--- src/rtl/matvec_pkg.sv ---
// Shared types and constants for the matrix-vector sequencer.
// State encoding, CSR address map and CTRL bit positions.
package matvec_pkg;

    typedef enum logic [2:0] {
        IDLE,
        CLEAR,
        CAL,
        DRAIN,
        READ,
        DONE
    } state_t;

    localparam logic [1:0] ADDR_ROW  = 2'd0;
    localparam logic [1:0] ADDR_COL  = 2'd1;
    localparam logic [1:0] ADDR_CTRL = 2'd2;
    localparam logic [1:0] ADDR_RSVD = 2'd3;

    localparam int CTRL_START   = 0;
    localparam int CTRL_ABORT   = 1;
    localparam int CTRL_ERR_CLR = 2;

endpackage

--- src/rtl/matvec_csr_regs.sv ---
// CSR write decode: size registers, start/abort pulses, sticky error.
// Size writes and starts are locked out while a sequence is running.
module matvec_csr_regs
    import matvec_pkg::*;
#(
    parameter int SIZE_W = 8,
    parameter int DATA_W = 32
) (
    input  logic              clk,
    input  logic              reset,
    input  logic              csr_valid,
    input  logic [1:0]        csr_addr,
    input  logic [DATA_W-1:0] csr_data,
    input  logic              busy,
    output logic              start,
    output logic              abort,
    output logic [SIZE_W-1:0] row_size,
    output logic [SIZE_W-1:0] col_size,
    output logic              err
);

    logic wr_row;
    logic wr_col;
    logic wr_ctrl;
    logic wr_rsvd;
    logic req_start;
    logic err_set;
    logic err_clr;
    logic data_unused;

    assign wr_row  = csr_valid && (csr_addr == ADDR_ROW);
    assign wr_col  = csr_valid && (csr_addr == ADDR_COL);
    assign wr_ctrl = csr_valid && (csr_addr == ADDR_CTRL);
    assign wr_rsvd = csr_valid && (csr_addr == ADDR_RSVD);

    // Abort wins over start when both bits arrive in one write.
    assign req_start = wr_ctrl && csr_data[CTRL_START]
                     && !csr_data[CTRL_ABORT];
    assign abort     = wr_ctrl && csr_data[CTRL_ABORT];
    assign start     = req_start && !busy;
    assign err_clr   = wr_ctrl && csr_data[CTRL_ERR_CLR];
    assign err_set   = wr_rsvd
                     || (busy && (wr_row || wr_col || req_start));

    // Upper data bits carry nothing for this block.
    assign data_unused = ^csr_data;

    // Size registers only move while idle; err set beats err clear.
    always_ff @(posedge clk) begin
        if (reset) begin
            row_size <= '0;
            col_size <= '0;
            err      <= 1'b0;
        end else begin
            if (wr_row && !busy) begin
                row_size <= csr_data[SIZE_W-1:0];
            end
            if (wr_col && !busy) begin
                col_size <= csr_data[SIZE_W-1:0];
            end
            if (err_set) begin
                err <= 1'b1;
            end else if (err_clr) begin
                err <= 1'b0;
            end
        end
    end

endmodule

--- src/rtl/matvec_seq_ctrl.sv ---
// Sequencer for the systolic matrix-vector PE array.
// Runs clear, compute, pipeline drain and readout per start command.
module matvec_seq_ctrl
    import matvec_pkg::*;
#(
    parameter int SIZE_W   = 8,
    parameter int DATA_W   = 32,
    parameter int PIPE_LAT = 2
) (
    input  logic              clk,
    input  logic              reset,
    input  logic              csr_valid,
    output logic              csr_ready,
    input  logic [1:0]        csr_addr,
    input  logic [DATA_W-1:0] csr_data,
    output logic              pe_clear,
    output logic              pe_en,
    output logic              pe_read,
    output logic [SIZE_W-1:0] read_idx,
    output logic              busy,
    output logic              done,
    output logic              err
);

    localparam logic [SIZE_W-1:0] DR_LAST =
        SIZE_W'((PIPE_LAT > 0) ? PIPE_LAT - 1 : 0);

    state_t            state;
    logic              start;
    logic              abort;
    logic [SIZE_W-1:0] row_size;
    logic [SIZE_W-1:0] col_size;
    logic [SIZE_W-1:0] row_w;
    logic [SIZE_W-1:0] col_w;
    logic [SIZE_W-1:0] rd_cnt;
    logic [SIZE_W-1:0] dr_cnt;
    logic [SIZE_W:0]   cal_cnt;
    logic [SIZE_W:0]   cal_last;

    matvec_csr_regs #(
        .SIZE_W (SIZE_W),
        .DATA_W (DATA_W)
    ) u_regs (
        .clk       (clk),
        .reset     (reset),
        .csr_valid (csr_valid),
        .csr_addr  (csr_addr),
        .csr_data  (csr_data),
        .busy      (busy),
        .start     (start),
        .abort     (abort),
        .row_size  (row_size),
        .col_size  (col_size),
        .err       (err)
    );

    assign csr_ready = 1'b1;
    assign busy      = (state != IDLE);
    assign read_idx  = rd_cnt;

    // One extra bit so max+max cannot wrap.
    assign cal_last = {1'b0, row_w} + {1'b0, col_w};

    // Sequencer FSM with counters and registered strobes.
    always_ff @(posedge clk) begin
        if (reset || abort) begin
            state    <= IDLE;
            row_w    <= reset ? '0 : row_w;
            col_w    <= reset ? '0 : col_w;
            cal_cnt  <= '0;
            dr_cnt   <= '0;
            rd_cnt   <= '0;
            pe_clear <= 1'b0;
            pe_en    <= 1'b0;
            pe_read  <= 1'b0;
            done     <= 1'b0;
        end else begin
            unique case (state)
                IDLE: begin
                    if (start) begin
                        state    <= CLEAR;
                        row_w    <= row_size;
                        col_w    <= col_size;
                        pe_clear <= 1'b1;
                    end
                end
                CLEAR: begin
                    state    <= CAL;
                    pe_clear <= 1'b0;
                    pe_en    <= 1'b1;
                end
                CAL: begin
                    if (cal_cnt == cal_last) begin
                        cal_cnt <= '0;
                        pe_en   <= 1'b0;
                        if (PIPE_LAT == 0) begin
                            state   <= READ;
                            pe_read <= 1'b1;
                        end else begin
                            state <= DRAIN;
                        end
                    end else begin
                        cal_cnt <= cal_cnt + 1'b1;
                    end
                end
                DRAIN: begin
                    if (dr_cnt == DR_LAST) begin
                        dr_cnt  <= '0;
                        state   <= READ;
                        pe_read <= 1'b1;
                    end else begin
                        dr_cnt <= dr_cnt + 1'b1;
                    end
                end
                READ: begin
                    if (rd_cnt == col_w) begin
                        rd_cnt  <= '0;
                        state   <= DONE;
                        pe_read <= 1'b0;
                        done    <= 1'b1;
                    end else begin
                        rd_cnt <= rd_cnt + 1'b1;
                    end
                end
                DONE: begin
                    state <= IDLE;
                    done  <= 1'b0;
                end
                default: begin
                    state <= IDLE;
                end
            endcase
        end
    end

endmodule

--- config.mk ---
export PLATFORM = ihp-sg13g2
export DESIGN_NAME = matvec_seq_ctrl
export DESIGN_NICKNAME = d
export VERILOG_FILES = /design/src/rtl/matvec_pkg.sv /design/src/rtl/matvec_csr_regs.sv /design/src/rtl/matvec_seq_ctrl.sv
export SDC_FILE = /design/constraint.sdc
export NUM_CORES = 1
export LEC_CHECK = 0
export ABC_AREA = 1
export BUFFER_PORTS_ARGS = -buffer_cell sg13g2_buf_4
export CAP_MARGIN = 0
export CORE_UTILIZATION = 50
export DETAILED_ROUTE_END_ITERATION = 10
export GPL_ROUTABILITY_DRIVEN = 0
export GPL_TIMING_DRIVEN = 0
export PLACE_DENSITY = 0.76
export SYNTH_ARGS = -nofsm -noshare
export SYNTH_HDL_FRONTEND = slang
export SYNTH_SLANG_ARGS = --single-unit
--- constraint.sdc ---
create_clock -name clk -period 2 [get_ports clk]
set_clock_uncertainty 0.05 [all_clocks]
set_input_delay 0.1 -clock clk [delete_from_list [all_inputs] [get_ports clk]]
set_output_delay 0.1 -clock clk [all_outputs]
set_load 0.02 [all_outputs]
; Word level (Yosys, flattened, before mapping)
; Index checks and enable logic that the tools add are counted.
[totals]
ff_bits = 65
in_bits = 37
output_inout_bits = 15
word_cells = 93
[op_classes]
addsub = 4
eq_ne = 16
n_mux = 26
reduce_logical = 34
[op_table]
columns = op, n
row1 = $mux 8, 9
row2 = $add 8x1->8 const B, 2
row3 = $pmux 3 s5, 1
row4 = $reduce_bool 2->1, 7
row5 = $logic_and 1x1->1, 12
row6 = $mux 3, 4
row7 = $ne 2x2->1 const B, 5
row8 = $add 8x8->9, 1
row9 = $add 9x1->9 const B, 1
row10 = $eq 9x9->1, 1
row11 = $mux 9, 1
row12 = $eq 8x1->1 const B, 1
row13 = $eq 8x8->1, 1
row14 = $pmux 1 s2, 4
row15 = $mux 1, 7
row16 = $eq 3x2->1 const B, 2
row17 = $eq 3x3->1 const B, 2
row18 = $reduce_and 2->1, 3
row19 = $reduce_and 3->1, 2
row20 = $eq 2x2->1 const B, 2
row21 = $logic_or 1x1->1, 4
row22 = $reduce_and 4->1, 1
row23 = $eq 3x1->1 const B, 1
row24 = $logic_not 3->1, 1
row25 = other kinds (4), 5

; Depth between registers and ports, before layout
; Gate-level depths: netlist (run 1).
[logic_depth]
ltp_word = 8
ltp_mapped = 18
mapped_depth_nobuf = 18

; Cells and area by module
; Synthesis (run 1) repeated with hierarchy kept, for this count alone.
[unflattened]
hier_cells = 415
hier_area_um2 = 6323.1
[by_module_without_submodules]
columns = mod, n_inst, cells_each, area_per_inst_um2, seq_area_each_um2
row1 = matvec_seq_ctrl, 1, 328, 4795.5, 2351.5
row2 = matvec_csr_regs, 1, 87, 1527.7, 832.8

; Worst setup path before layout (run 1)
; OpenSTA, ideal clock, no wires.
[synth_timing]
kind = register to register
startpoint = register col_w[0]
endpoint = register state[0]
setup_time_ps = 121
t_arrival_ps = 1337
required_time_ps = 1829
path_slack_ps = 492
stages_incl_launch_ff = 19
n_path_buf = 0
synth_period_minus_slack_ps = 1508
path_cell_list = dfrbpq_1 -> nand2_2 -> o21ai_1 -> nand2_1 -> nand2_2 -> nand2_2 -> nand2_2 -> nand2_2 -> nand2_2 -> nand2_1 -> nand3_1 -> nand2_1 -> xor2_1 -> nor2_1 -> nand2_2 -> nand2_2 -> nand2_2 -> nand2_1 -> nor2b_2
[synth_between]
elab_chain_len = 4
elab_cells_between_ends = 6
cone_classes = add/sub (1) / eq/ne (4) / reduce/logical (1)
[synth_lines]
columns = item, line
row1 = "start, declared", matvec_seq_ctrl.sv:34  ; logic [SIZE_W-1:0] col_w;
row2 = "start signal, assigned", matvec_seq_ctrl.sv:69  ; col_w <= reset ? '0 : col_w;
row3 = "start signal, assigned", matvec_seq_ctrl.sv:83  ; col_w <= col_size;
row4 = $add 8x8->9, matvec_seq_ctrl.sv:62  ; assign cal_last = {1'b0, row_w} + {1'b0, col_w};
row5 = $eq 9x9->1, matvec_seq_ctrl.sv:93  ; if (cal_cnt == cal_last) begin
row6 = $ne 2x2->1 (no line), -
row7 = $reduce_and 4->1 (no line) *, -
row8 = "end signal, assigned", matvec_seq_ctrl.sv:67  ; state <= IDLE;
row9 = "end signal, assigned", matvec_seq_ctrl.sv:97  ; state <= READ;
row10 = "end signal, assigned", matvec_seq_ctrl.sv:100  ; state <= DRAIN;
row11 = "end, declared", matvec_seq_ctrl.sv:28  ; state_t state;
; Mark *: on every way between the ends. The rest lies on a longest branch, timed or not.
; A chain may end at the register's enable or synchronous reset.

; Final worst setup path (run 1)
; Ends and elaborated chain as after synthesis.

==> results.txt, run 1 <==
- The share of the Yosys chip area taken by registers is 0.534.
* Number of vias in the routed layout: around 2.7k
- Setup slack closes at 0.333 ns.
- Setup violations remaining at the end of the flow were counted as 0.
* Pin count of the biggest net entering global routing: 17
- The count of nets left with antenna violations once routing finished came out at 0.
- The global routing stage identified its most utilized layer as Metal2.
- Remaining design rule violation count: 0
- Tapcells inserted: 0
* Commonest non-fill, non-tap cells in the layout: 66 x tiehi, 65 x dfrbpq_1, 60 x inv_1
- Drt first-iter violations: 126
- Derived from the worst setup path, the maximum achievable clock frequency is 600 MHz.
- Net switching power of the design: 0.611 mW
* TritonCTS clock tree: built
- The floorplan step defined a die boundary enclosing 20800 µm².
- Clock-pin slew was measured on the worst setup and hold paths at 0.03 ns.
* I/O pin cnt: 52
* Top cells by area in the synthesized netlist: dfrbpq_1 53%, nand2_1 6.7%, o21ai_1 6.1%, a21oi_1 4.6%, nor2_1 4.1%
- From left edge to right edge, the die measures approximately 140 µm.
* Wire length of the first global-routing pass: 16.5 mm
* Final critical-path share of the clock period: 0.833
- Static Leakage: 296 nW
- Count of maximum capacitance violations: 0
* Ratio of total power to cell area: approximately 430 nW/µm²
- H-tree lvl count: 4
* Total number of clock tree sinks: between 60 and 70
- Effective utilization at floorplan: 0.517
- Antenna violations before repair: 0
* Critical setup path kind: register to register
- Average via count per standard cell: 5.10
- For this run, global-route usage on Metal4 was measured as 0.00197.
- Hold bufs inserted after CTS: 10
* Switching part of the total power: 0.190
- Adding up every negative setup slack in the final design gives 0 ns.
- After detailed placement, the total cell area comes to roughly 6900 µm².
* Post-synthesis instance area: roughly 6000 µm²
* Maximum resistive drop on vdd: 4280 µV
- In the global route stage, Metal3 resource usage came out at 0.102.
* Distinct cell type count of the synthesized netlist: 27
* Worst-Margin Slew: 0.319 ns
- Fraction of final layout cells sized beyond drive strength 1: 0.113
* Yosys warnings: 1
* Number of port buffers: 26
* Critical path data required time: around 2.2 ns
* # placed instances: 482
* Fraction of power consumed by sequential logic: 0.586
* Tmin final: between 1.5 and 2 ns
- Failing checks: fanout limit
* Slew Limit Headroom: 0.873
* Maximum clock insertion buffer count: 2
- In this run, synthesis produced a sequential element count of 65.
* Global-route usage over all layers: 0.0694
* Top fanout value on the critical path: 4
* Total half-perimeter wirelength after legalization and detailed placement: around 7.3 mm
- Post-CTS timing repair inserted 0 buffers for setup.
* Insertion delay of the later-clocked pin in the worst-skew pair: ~0.33 ns
- Via count of the first global-routing pass: 2753
* Net count, final: approximately 550
- Slew Limit Fails: 0
- Clock power frac: 0.315
- Floorplan Core Area: 11500 µm²
- Relative to the synthesized area, the layout overhead comes to 25.9%.
- Kind of start point of the critical path: register
- Metal2 Track Usage GR: 0.184
- A synthesized cell averages 15.6 µm².
* Hold Violations, Final: 0
* Worst Hold Class: primary input to register
- Worst endpoint data arrival time: 1.83 ns
* Post_cts resized: 0
* Leading cell type in the layout, fill and taps excluded: tiehi
- Most area-hungry cell type in the Yosys netlist: dfrbpq_1
- Logic gate share of total power: 0.099
* Final std cells w/o fill: between 500 and 600
* Buffer type at the clock tree root: buf_4
* Synth Instances: about 380
* Routed length per instance: 18.3 µm
* Initial DRT Pass Iterations: 5
- Die extent in y: 144 µm
- Design area: 7510 µm²
* Total wirelength of the detailed-routed design: 9.59 mm
- The max-fanout violation count came to 1.
- Global routing finished with a remaining overflow of 0.
* Number of antenna repair diodes: 0
- Result of the run: finished with violations
* Number of buffers inserted during clock tree synthesis: 17
- The design draws about 3.2 mW.
* Placement row count: 28
- Top cell type's share of synthesized area: 0.534
- CP endpoint kind: register
* Cell-internal power: 2.61 mW
* Worst-case setup slack after placement: between 0.3 and 0.4 ns
- Setup repair after global routing left no endpoint under its margin.
-- worst paths after layout --
kind	depth (start not counted)	slack (ns)	startpoint	end
max	18	0.33	col_w[0]$_SDFFCE_PP0P_	state[0]$_SDFFE_PP0P_
min reg2reg	2	0.24	u_regs.col_size[0]$_SDFFE_PP0P_	u_regs.col_size[0]$_SDFFE_PP0P_
min	5	0.13	csr_addr[0]	dr_cnt[7]$_SDFFE_PP0P_
max reg2reg	18	0.33	col_w[0]$_SDFFCE_PP0P_	state[0]$_SDFFE_PP0P_
-- Yosys cell counts, drive strengths merged --
library cell	number
buf	9
xor2	13
nand3b	2
and3	1
nor2b	5
nor3	19
tiehi	1
dfrbpq	65
a22oi	1
o21ai	40
and2	2
nand4	2
nand2b	4
nor4	12
nand2	64
nor2	37
xnor2	15
or2	1
a21o	3
inv	46
a21oi	30
nand3	11
-- power by group through the flow --
stage,clock network (mW),registers [mW],logic (mW)
final,1.02,1.89,0.319
after global placement,0,1.90,0.291
after detailed placement,0,1.91,0.302
after floorplan,0,1.91,0.195
after CTS,1.03,1.89,0.318
after global routing,1.10,1.89,0.363
-- layout make-up --
| cell class | count | area (µm²) |
|---|---|---|
| inverters | 46 | 252 |
| clock buffers | 17 | 392 |
| plain buffers | 9 | 65.3 |
| clock inverters | 15 | 81.6 |
| repair buffers | 44 | 599 |
| multi-input cells | 262 | 2460 |
| tie cells | 66 | 479 |
| fillers | 567 | 4020 |
| flip-flops and latches | 65 | 3180 |
-- registers in the layout, indices dropped and copies added (netlist names) --
signal / count
cal_cnt: 9
col_w: 8
done: 1
dr_cnt: 8
pe_clear: 1
pe_en: 1
pe_read: 1
read_idx: 8
row_w: 8
state: 3
u_regs.col_size: 8
u_regs.err: 1
u_regs.row_size: 8
-- layer usage --
metal	vias to the layer above	routed length [µm]
Metal1	1516	-
Metal2	1096	5450
Metal3	62	3750
Metal4	0	384
Metal5	-	0
-- logic make-up (layout without fill, tap and decap cells) --
family | count (synthesis) | in the layout | share of synthesized area
buffers and inverters | 55 | 131 | 0.0532
AO/OA/AOI/OAI | 74 | 74 | 0.115
AND/OR/NAND/NOR | 160 | 160 | 0.229
flip-flops | 65 | 65 | 0.534
other | 1 | 66 | 0.00122
XOR/XNOR | 28 | 28 | 0.0681
-- worst max-delay path: stages, from the launching register on --
cell,delay [ns]
dfrbpq_1,0.24
nand2_2,0.08
o21ai_1,0.14
nand2_1,0.09
nand2_2,0.05
nand2_2,0.05
nand2_2,0.05
nand2_2,0.06
nand2_2,0.04
nand2_1,0.07
nand2_1,0.06
xnor2_1,0.09
nand3_1,0.08
nor2_1,0.08
nand2_2,0.10
nand2_2,0.06
nand2_2,0.04
nand2_1,0.04
nor2b_2,0.09
-- metrics by stage --
step / hold WS, ns / util
6_report: 0.128 / 0.651
5_1_grt: 0.144 / 0.651
4_1_cts: 0.119 / 0.651
3_5_place_dp: 0.204 / 0.596
3_3_place_gp: 0.195 / 0.591
2_1_floorplan: 0.103 / -
No activity file was read; power rests on OpenSTA's default activity.
==> inputs of run 2 (changes only) <==
Settings changed: ABC_AREA 1 to 0, PLACE_DENSITY 0.76 to 0.78.
Clock period 2 ns to 1.35 ns, I/O delays scaled along.
==> results.txt, run 2 <==
* Worst stage delay on the critical path: 0.21 ns (was 0.24 ns)
* Critical Path, Cell by Cell: a22oi_1 -> or2_1 -> buf_1 -> buf_1 -> xnor2_1 -> nor4_2 -> and4_1 -> and4_2 -> buf_8 -> nor3_2 (was nand2_2 -> o21ai_1 -> nand2_1 -> nand2_2 -> nand2_2 -> nand2_2 -> nand2_2 -> nand2_2 -> nand2_1 -> nand2_1 -> xnor2_1 -> nand3_1 -> nor2_1 -> nand2_2 -> nand2_2 -> nand2_2 -> nand2_1 -> nor2b_2)
- The number of vias after detailed routing is 3348 (was 2674).
- The required time of the critical path came to 1.51 ns (was 2.16 ns).
* TritonCTS clock tree: built (unchanged)
- Synth Instances: 395 (was 383)
* Critical setup path kind: register to register (unchanged)
* Least setup slack across all paths after layout: -0.199 ns (was 0.333 ns)
* DR WL Metal3: 4.94 mm (was 3.75 mm)
- The post-synthesis sequential area ratio is 0.486 (was 0.534).
- The setup total negative slack was -2.20 ns (was 0 ns).
* Largest register FFs: 9 (unchanged)
* Drt first-iter violations: 242 (was 126)
- Number of register bits inferred by synthesis: 65 (unchanged)
- The arrival time of the worst setup path was 1.71 ns (was 1.83 ns).
- Pin count of the biggest net entering global routing: 17 (unchanged)
- Number of max-fanout violations in the final report: 1 (unchanged)
- Result of the run: finished with violations (unchanged)
- Effective utilization at floorplan: 0.525 (was 0.517)
- Setup repair after global routing missed its margin: yes (was no)
- The highest net fanout along the worst path came to 8 (was 4).
- The final HPWL from detailed placement came to 8.45 mm (was 7.32 mm).
* Avg Inst Size Synth: 16.6 µm² (was 15.6 µm²)
* Post-synth top cells: 65 x dfrbpq_1, 34 x nor2_1, 31 x nand2_1 (was 65 x dfrbpq_1, 55 x nand2_1, 45 x inv_1)
* Placement row count: 29 (was 28)
- Largest Register: cal_cnt (unchanged)
* Register cell area after layout: 3200 µm² (was 3180 µm²)
- The remaining antenna violation count is 0 (unchanged).
- The cell taking the most area after synthesis is dfrbpq_1 (unchanged).
- The kind of cell adding the most delay to the critical path is simple AND/OR/NAND/NOR gates (unchanged).
* Final critical-path share of the clock period: 1.15 (was 0.833)
- The overall die width came to 149 µm (was 144 µm).
- CP endpoint kind: register (unchanged)
- The distinct cell type count of the synthesized netlist is 32 (was 27).
- The cell count after placement came to 497 (was 482).
- The maximum operating frequency was 645 MHz (was 600 MHz).
- The clock latency on the worst-skew pair is 0.34 ns (was 0.33 ns).
- Number of antenna repair diodes: 0 (unchanged)
- Fraction of final layout cells sized beyond drive strength 1: 0.189 (was 0.113)
- Wire length of the first global-routing pass: 19.6 mm (was 16.5 mm)
- The final max-slew violation count was 0 (unchanged).
- Hold Violations, Final: 0 (unchanged)
* Worst Hold Class: primary input to register (unchanged)
* Top cells by area in the synthesized netlist: dfrbpq_1 49%, xnor2_1 6.2%, nor2_1 3.8%, mux2_1 3.6%, xor2_1 3.5% (was dfrbpq_1 53%, nand2_1 6.7%, o21ai_1 6.1%, a21oi_1 4.6%, nor2_1 4.1%)
- The I/O pin total was 52 (unchanged).
- Antenna violations before repair: 0 (unchanged)
- Yosys warnings: 1 (unchanged)
- Slew Limit Headroom: 0.862 (was 0.873)
* Leading cell type in the layout, fill and taps excluded: buf_1 (was tiehi)
- Net count, final: 633 (was 548)
* Via count of the first global-routing pass: 3180 (was 2753)
- Kind of start point of the critical path: register (unchanged)
- Number of buffers inserted during clock tree synthesis: 17 (unchanged)
- The post-route total power was 4.39 mW (was 3.22 mW).
- Tmin final: 1.55 ns (was 1.67 ns)
- Commonest non-fill, non-tap cells in the layout: 79 x buf_1, 66 x tiehi, 54 x dfrbpq_1 (was 66 x tiehi, 65 x dfrbpq_1, 60 x inv_1).
- Clk slew on worst S/H paths: 0.03 ns (about the same)
- Most frequent cell after synthesis: dfrbpq_1 (unchanged)
* Failing checks: fanout limit, setup timing (was fanout limit)
- The area occupied by multi-input gates is 3180 µm² (was 2460 µm²).
- Total routed wire length on the Metal2 layer: 7.12 mm (was 5.45 mm)
- The remaining global-route overflow was 0 (unchanged).
- The vertical die dimension came to 149 µm (was 144 µm).
* H-tree lvl count: 4 (unchanged)
* Number of port buffers: 26 (unchanged)
- Setup-violating endpoint count in the final report: 13 (was 0)
- The area of the die is 22300 µm² (was 20800 µm²).
* Worst-Margin Slew: 0.347 ns (was 0.319 ns)
- Top flip-flop cell by instance count after synthesis: dfrbpq_1 (unchanged)
- The master of the slowest instance on the critical path was dfrbpq_2 (was dfrbpq_1).
- Design area: 8870 µm² (was 7510 µm²)
- Floorplan Core Area: 12500 µm² (was 11500 µm²)
- Post-synthesis instance area: 6550 µm² (was 5970 µm²)
- Ratio of total power to cell area: 495 nW/µm² (was 429 nW/µm²)
* Top cell type's share of synthesized area: 0.486 (was 0.534)
- Maximum clock insertion buffer count: 2 (unchanged)
- Total wirelength of the detailed-routed design: 12.6 mm (was 9.59 mm)
* Area Growth Syn to Fin: 35.3% (was 25.9%)
* Initial DRT Pass Iterations: 4 (was 5)
* Routed length per instance: 20.8 µm (was 18.3 µm)
* Buffer type at the clock tree root: buf_4 (unchanged)
- The combined buffer and inverter count along the critical path is 3 (was 0).
- The most numerous cell on the critical path is buf_1 (was nand2_2).
- Global-route usage over all layers: 0.0779 (was 0.0694)
* Fillers: 568 (was 567)
* Static Leakage: 285 nW (was 296 nW)
* Metal4 layer wire length in the routed design: 577 µm (was 384 µm)
- Remaining design rule violation count: 0 (unchanged)
- The well-tap cell count is 0 (unchanged).
- The clock sink total came to 65 (unchanged).
- The reported max-cap violation count came to 0 (unchanged).
- Average via count per standard cell: 5.50 (was 5.10)
* Maximum resistive drop on vdd: 5370 µV (was 4280 µV)
- The post-placement cell area was 7490 µm² (was 6870 µm²).
* Final std cells w/o fill: 609 (was 524)
==> run 2: changes by cell type in the layout (fill, tap and decap cells not counted), moves of 12 or more <==
| cell | before | now |
|---|---|---|
| a22oi_1 | 1 | 21 |
| buf_2 | 0 | 12 |
| buf_1 | 17 | 79 |
| xnor2_1 | 15 | 28 |
| nor3_1 | 17 | 5 |
| nand2_1 | 55 | 22 |
| o21ai_1 | 40 | 18 |
| inv_1 | 60 | 41 |
| a21oi_1 | 30 | 17 |
| mux2_1 | 0 | 13 |
==> run 2: final cells by class <==
| type | count | share of cell area |
|---|---|---|
| sequential | 65 | 0.361 |
| multi-input combinational | 285 | 0.358 |
| timing repair buffer | 121 | 0.144 |
| tie | 66 | 0.0540 |
| clock buffer | 17 | 0.0442 |
| inverter | 27 | 0.0172 |
| buffer | 13 | 0.0119 |
| clock inverter | 15 | 0.00921 |
==> run 2: what timing repair did <==
item                                   4_1_cts  5_1_grt
setup endpoints to repair                   49       46
setup buffers                               21       53
gates resized for setup                     28       34
endpoints found under the hold margin       19        0
hold buffers                                10        0
pin swaps                                   21       31
==> run 2: through the flow <==
| step | util | hold WS, ns | setup WS (ns) |
|---|---|---|---|
| final | 0.711 | 0.0460 | -0.199 |
| after global routing | 0.711 | 0.0523 | -0.289 |
| after CTS | 0.669 | 0.0268 | -0.159 |
| after detailed placement | 0.601 | 0.195 | -0.628 |
| after global placement | 0.594 | 0.194 | -0.295 |
| after floorplan | - | 0.123 | -0.126 |
==> run 2: layer usage <==
metal	track usage	vias up	part of all wire
Metal4	0	0	0.046
Metal3	0.116	104	0.39
Metal5	0	-	0
Metal1	-	1758	-
Metal2	0.206	1486	0.56
==> run 2: power breakdown <==
part / switching, mW / internal (mW)
Combinational: 0.122 / 0.111
Clock: 0.583 / 0.926
Sequential: 0.0117 / 2.64
Total: 0.717 / 3.67
==> run 2: logic make-up after synthesis <==
kind of cell    count (synthesis)  synth area share
compound gates                 72             0.112
other cells                     1           0.00111
simple gates                  156             0.221
buf+inv                        44            0.0463
mux                            13            0.0360
flops                          65             0.486
xor+xnor                       44            0.0975
==> run 2: final timing paths <==
kind,startpoint,to,slack [ns],depth (start not counted)
max,row_w[1]$_SDFFCE_PP0P_,cal_cnt[2]$_SDFFE_PP0P_,-0.20,10
min,csr_valid,u_regs.err$_SDFFE_PP0P_,0.05,4
max reg2reg,row_w[1]$_SDFFCE_PP0P_,cal_cnt[2]$_SDFFE_PP0P_,-0.20,10
min reg2reg,done$_SDFFE_PP0P_,done$_SDFFE_PP0P_,0.25,2
==> run 2: worst reg2reg max path, stage by stage (launching register included) <==
cell and delay, ns:
dfrbpq_2 0.21, a22oi_1 0.10, or2_1 0.15, buf_1 0.08, buf_1 0.07, xnor2_1 0.11
nor4_2 0.14, and4_1 0.19, and4_2 0.20, buf_8 0.10, nor3_2 0.03
==> inputs of run 3 (changes only) <==
--- a/config.mk
+++ b/config.mk
@@ -8,3 +8,2 @@
 export ABC_AREA = 0
-export BUFFER_PORTS_ARGS = -buffer_cell sg13g2_buf_4
 export CAP_MARGIN = 0
@@ -12,5 +11,6 @@
 export DETAILED_ROUTE_END_ITERATION = 10
+export DONT_BUFFER_PORTS = 1
 export GPL_ROUTABILITY_DRIVEN = 0
 export GPL_TIMING_DRIVEN = 0
-export PLACE_DENSITY = 0.78
+export PLACE_DENSITY = 0.73
 export SYNTH_ARGS = -nofsm -noshare
==> constraint.sdc (replaced) <==
create_clock -name clk -period 1.35 [get_ports clk]
set_clock_uncertainty 0.05 [all_clocks]
set_input_delay 0.27 -clock clk [delete_from_list [all_inputs] [get_ports clk]]
set_output_delay 0.27 -clock clk [all_outputs]
set_load 0.02 [all_outputs]
==> results.txt, run 3 (synthesis results as in run 2) <==
- The number of violations reported at the end of detailed-routing iteration 0 is 172 (was 242).
- Result of the run: finished with violations (unchanged)
- The commonest non-fill, non-tap cell in the layout is tiehi (was buf_1).
- The final HPWL from detailed placement came to 8.31 mm (was 8.45 mm).
* I/O pin cnt: 52 (unchanged)
- TritonCTS clock tree: built (unchanged)
* Static Leakage: 307 nW (was 285 nW)
* Top fanout value on the critical path: 8 (unchanged)
- Number of max-fanout violations in the final report: 1 (unchanged)
- Floorplan Core Area: 12500 µm² (unchanged)
- The flip-flop count of the largest register, all copies and words added came to 9 (unchanged).
- CP Buf/Inv Count: 2 (was 3)
- Number of buffers inserted during clock tree synthesis: 17 (unchanged)
- Least setup slack across all paths after layout: -0.214 ns (was -0.199 ns)
- Floorplan die area: 22300 µm² (unchanged)
- The remaining antenna violation count is 0 (unchanged).
- Hold depth: 2 (was 4)
* Worst-case hold slack: 0.0461 ns (was 0.0460 ns)
* Hold Violations, Final: 0 (unchanged)
- Origin of the worst min-delay path: reset (was csr_valid)
- The vertical die dimension is 149 µm (unchanged).
- Maximum clock insertion buffer count: 2 (unchanged)
* Final std cells w/o fill: 561 (was 609)
- The worst-case register-to-register setup slack came to -0.21 ns (was -0.20 ns).
* Initial DRT Pass Iterations: 4 (unchanged)
* GRT Residual Overflow: 0 (unchanged)
- The post-route minimum period is 1.56 ns (was 1.55 ns).
* Slew Limit Fails: 0 (unchanged)
- The slew at the pin with the worst max-slew slack is 0.283 ns (was 0.347 ns).
- The kind of cell adding the most delay to the critical path is simple AND/OR/NAND/NOR gates (unchanged).
* Via count of the first global-routing pass: 3048 (was 3180)
* Total wirelength of the detailed-routed design: 11.9 mm (was 12.6 mm)
* Worst hold path endpoint: u_regs.row_size[7]$_SDFFE_PP0P_ (was u_regs.err$_SDFFE_PP0P_)
- Worst endpoint data arrival time: 1.73 ns (was 1.71 ns)
- The kind of start point of the critical path was a register (unchanged).
* Clock power frac: 0.348 (was 0.344)
- Worst Hold Class: primary input to register (unchanged)
- Routed length per instance: 21.2 µm (was 20.8 µm)
* Cell-internal power: 3.63 mW (was 3.67 mW)
- The clock sink total was 65 (unchanged).
- The critical setup path kind was register to register (unchanged).
- Endpoint of the worst-slack reg-to-reg timing path: cal_cnt[1]$_SDFFE_PP0P_ (was cal_cnt[2]$_SDFFE_PP0P_)
- The number of buffers added on ports came to 0 (was 26).
- Remaining design rule violation count: 0 (unchanged)
- The final setup violation count is 11 (was 13).
* Ratio of total power to cell area: 524 nW/µm² (was 495 nW/µm²)
- The maximum cell stage delay along the critical path is 0.22 ns (was 0.21 ns).
- The master of the slowest instance on the critical path was dfrbpq_2 (unchanged).
- Average via count per standard cell: 5.54 (was 5.50)
- Logic gate share of total power: 0.039 (was 0.053)
* Net count, final: 585 (was 633)
- Final critical-path share of the clock period: 1.16 (was 1.15)
* Largest Register: cal_cnt (unchanged)
* Slew Limit Headroom: 0.887 (was 0.862)
- Count of maximum capacitance violations: 0 (unchanged)
- The clock-pin slew on the worst setup and hold paths came to 0.03 ns (about the same).
* Critical path data required time: 1.51 ns (about the same)
- Setup repair after global routing missed its margin: yes (unchanged)
* Most used cell, CP: xnor2_1 (was buf_1)
- Worst Reg-to-Reg Cells: 9 (was 10)
- Number of vias in the routed layout: 3108 (was 3348)
* Max Clk Rate: 639 MHz (was 645 MHz)
- Wire length of the first global-routing pass: 18.6 mm (was 19.6 mm)
- Switching part of the total power: 0.161 (was 0.163)
* Critical Path, Cell by Cell: buf_1 -> xnor2_1 -> xnor2_1 -> mux2_1 -> nor4_2 -> and4_1 -> and4_2 -> buf_8 -> nor3_2 (was a22oi_1 -> or2_1 -> buf_1 -> buf_1 -> xnor2_1 -> nor4_2 -> and4_1 -> and4_2 -> buf_8 -> nor3_2)
- The overall die width came to 149 µm (unchanged).
- Number of antenna repair diodes: 0 (unchanged)
* Placement row count: 29 (unchanged)
* Global-route usage over all layers: 0.0743 (was 0.0779)
- H-tree lvl count: 4 (unchanged)
- Fin util: 0.663 (was 0.711)
- The initial core utilization came to 0.525 (unchanged).
- # placed instances: 471 (was 497)
- FF-to-FF Start: col_w[1]$_SDFFCE_PP0P_ (was row_w[1]$_SDFFCE_PP0P_)
- Fraction of power consumed by sequential logic: 0.612 (was 0.603)
- Tapcells inserted: 0 (unchanged)
* Pin count of the biggest net entering global routing: 17 (unchanged)
- Buffer type at the clock tree root: buf_4 (unchanged)
- Failing checks: fanout limit, setup timing (unchanged)
* Antenna violations before repair: 0 (unchanged)
- The number of filler instances in the final layout is 626 (was 568).
* Net switching power of the design: 0.697 mW (was 0.717 mW)
- Fraction of final layout cells sized beyond drive strength 1: 0.137 (was 0.189)
- Area Growth Syn to Fin: 26.2% (was 35.3%)
* Insertion delay of the later-clocked pin in the worst-skew pair: 0.34 ns (about the same)
* Commonest non-fill, non-tap cells in the layout: 66 x tiehi, 61 x buf_1, 54 x dfrbpq_1 (was 79 x buf_1, 66 x tiehi, 54 x dfrbpq_1)
- CP endpoint kind: register (unchanged)
- The peak supply drop came to 5180 µV (was 5370 µV).
==> run 3: cell types whose count changed in the layout (fill, tap and decap cells not counted), moves of 2 or more <==
cell           previous run  this run
nand2_2                  10         4
dlygate4sd3_1            10         8
buf_1                    79        61
a21oi_1                  17        20
nand2_1                  22        28
buf_8                    22        20
buf_4                    28         2
a21oi_2                   7         4
==> run 3: power by group through the flow <==
stage               Combinational (mW)  Clock (mW)  Sequential [mW]
global route                     0.188        1.63             2.65
floorplan                        0.100           0             2.67
detailed placement               0.127           0             2.68
global placement                 0.117           0             2.68
finish                           0.171        1.51             2.65
CTS                              0.151        1.53             2.65
==> run 3: area by class of cell <==
class,count,area (µm²),share of cell area
Inverter,27,152,0.0184
Tie cell,66,479,0.0579
Timing Repair Buffer,74,717,0.0867
Sequential cell,65,3200,0.388
Buffer,12,111,0.0134
Multi-Input combinational cell,285,3130,0.379
Clock inverter,15,81.6,0.00987
Clock buffer,17,392,0.0474
==> run 3: worst max path at each step <==
stage                      startpoint                 endpoint  slack, ns  cells past startpoint
4_1_cts        col_w[0]$_SDFFCE_PP0P_  cal_cnt[1]$_SDFFE_PP0P_      -0.18                     11
2_1_floorplan  col_w[0]$_SDFFCE_PP0P_  cal_cnt[1]$_SDFFE_PP0P_      -0.13                      9
3_5_place_dp   col_w[2]$_SDFFCE_PP0P_  cal_cnt[1]$_SDFFE_PP0P_      -0.59                      9
6_report       col_w[1]$_SDFFCE_PP0P_  cal_cnt[1]$_SDFFE_PP0P_      -0.21                      9
3_3_place_gp   col_w[2]$_SDFFCE_PP0P_  cal_cnt[8]$_SDFFE_PP0P_      -0.30                      8
5_1_grt        col_w[1]$_SDFFCE_PP0P_  cal_cnt[6]$_SDFFE_PP0P_      -0.31                     10
==> run 3: routing by layer <==
layer   part of all wire  global-route usage  wire length (µm)  up-vias
Metal1                 -                   -                 -     1663
Metal5                 0                   0                 0        -
Metal2              0.56               0.194              6610     1381
Metal3              0.42               0.111              4980       64
Metal4             0.026             0.00165               309        0
==> run 3: metrics by stage <==
| stage | setup WS (ns) | TNS, ns | instance area, µm² | total power [mW] |
|---|---|---|---|---|
| finish | -0.214 | -2.24 | 8270 | 4.33 |
| CTS | -0.182 | -1.89 | 7940 | 4.33 |
| floorplan | -0.126 | -1.17 | 7030 | 2.77 |
| global route | -0.309 | -3.67 | 8270 | 4.47 |
| global placement | -0.300 | -7.08 | 7030 | 2.79 |
| detailed placement | -0.586 | -12.47 | 7110 | 2.80 |
==> run 3: timing repair <==
action                                  CTS  global route
hold buffers                              8             0
gates resized for setup                  29            19
cloned                                    0             0
endpoints found under the setup margin   49            45
endpoints found under the hold margin     8             0
setup buffers                            20            36
pin swaps                                21             9
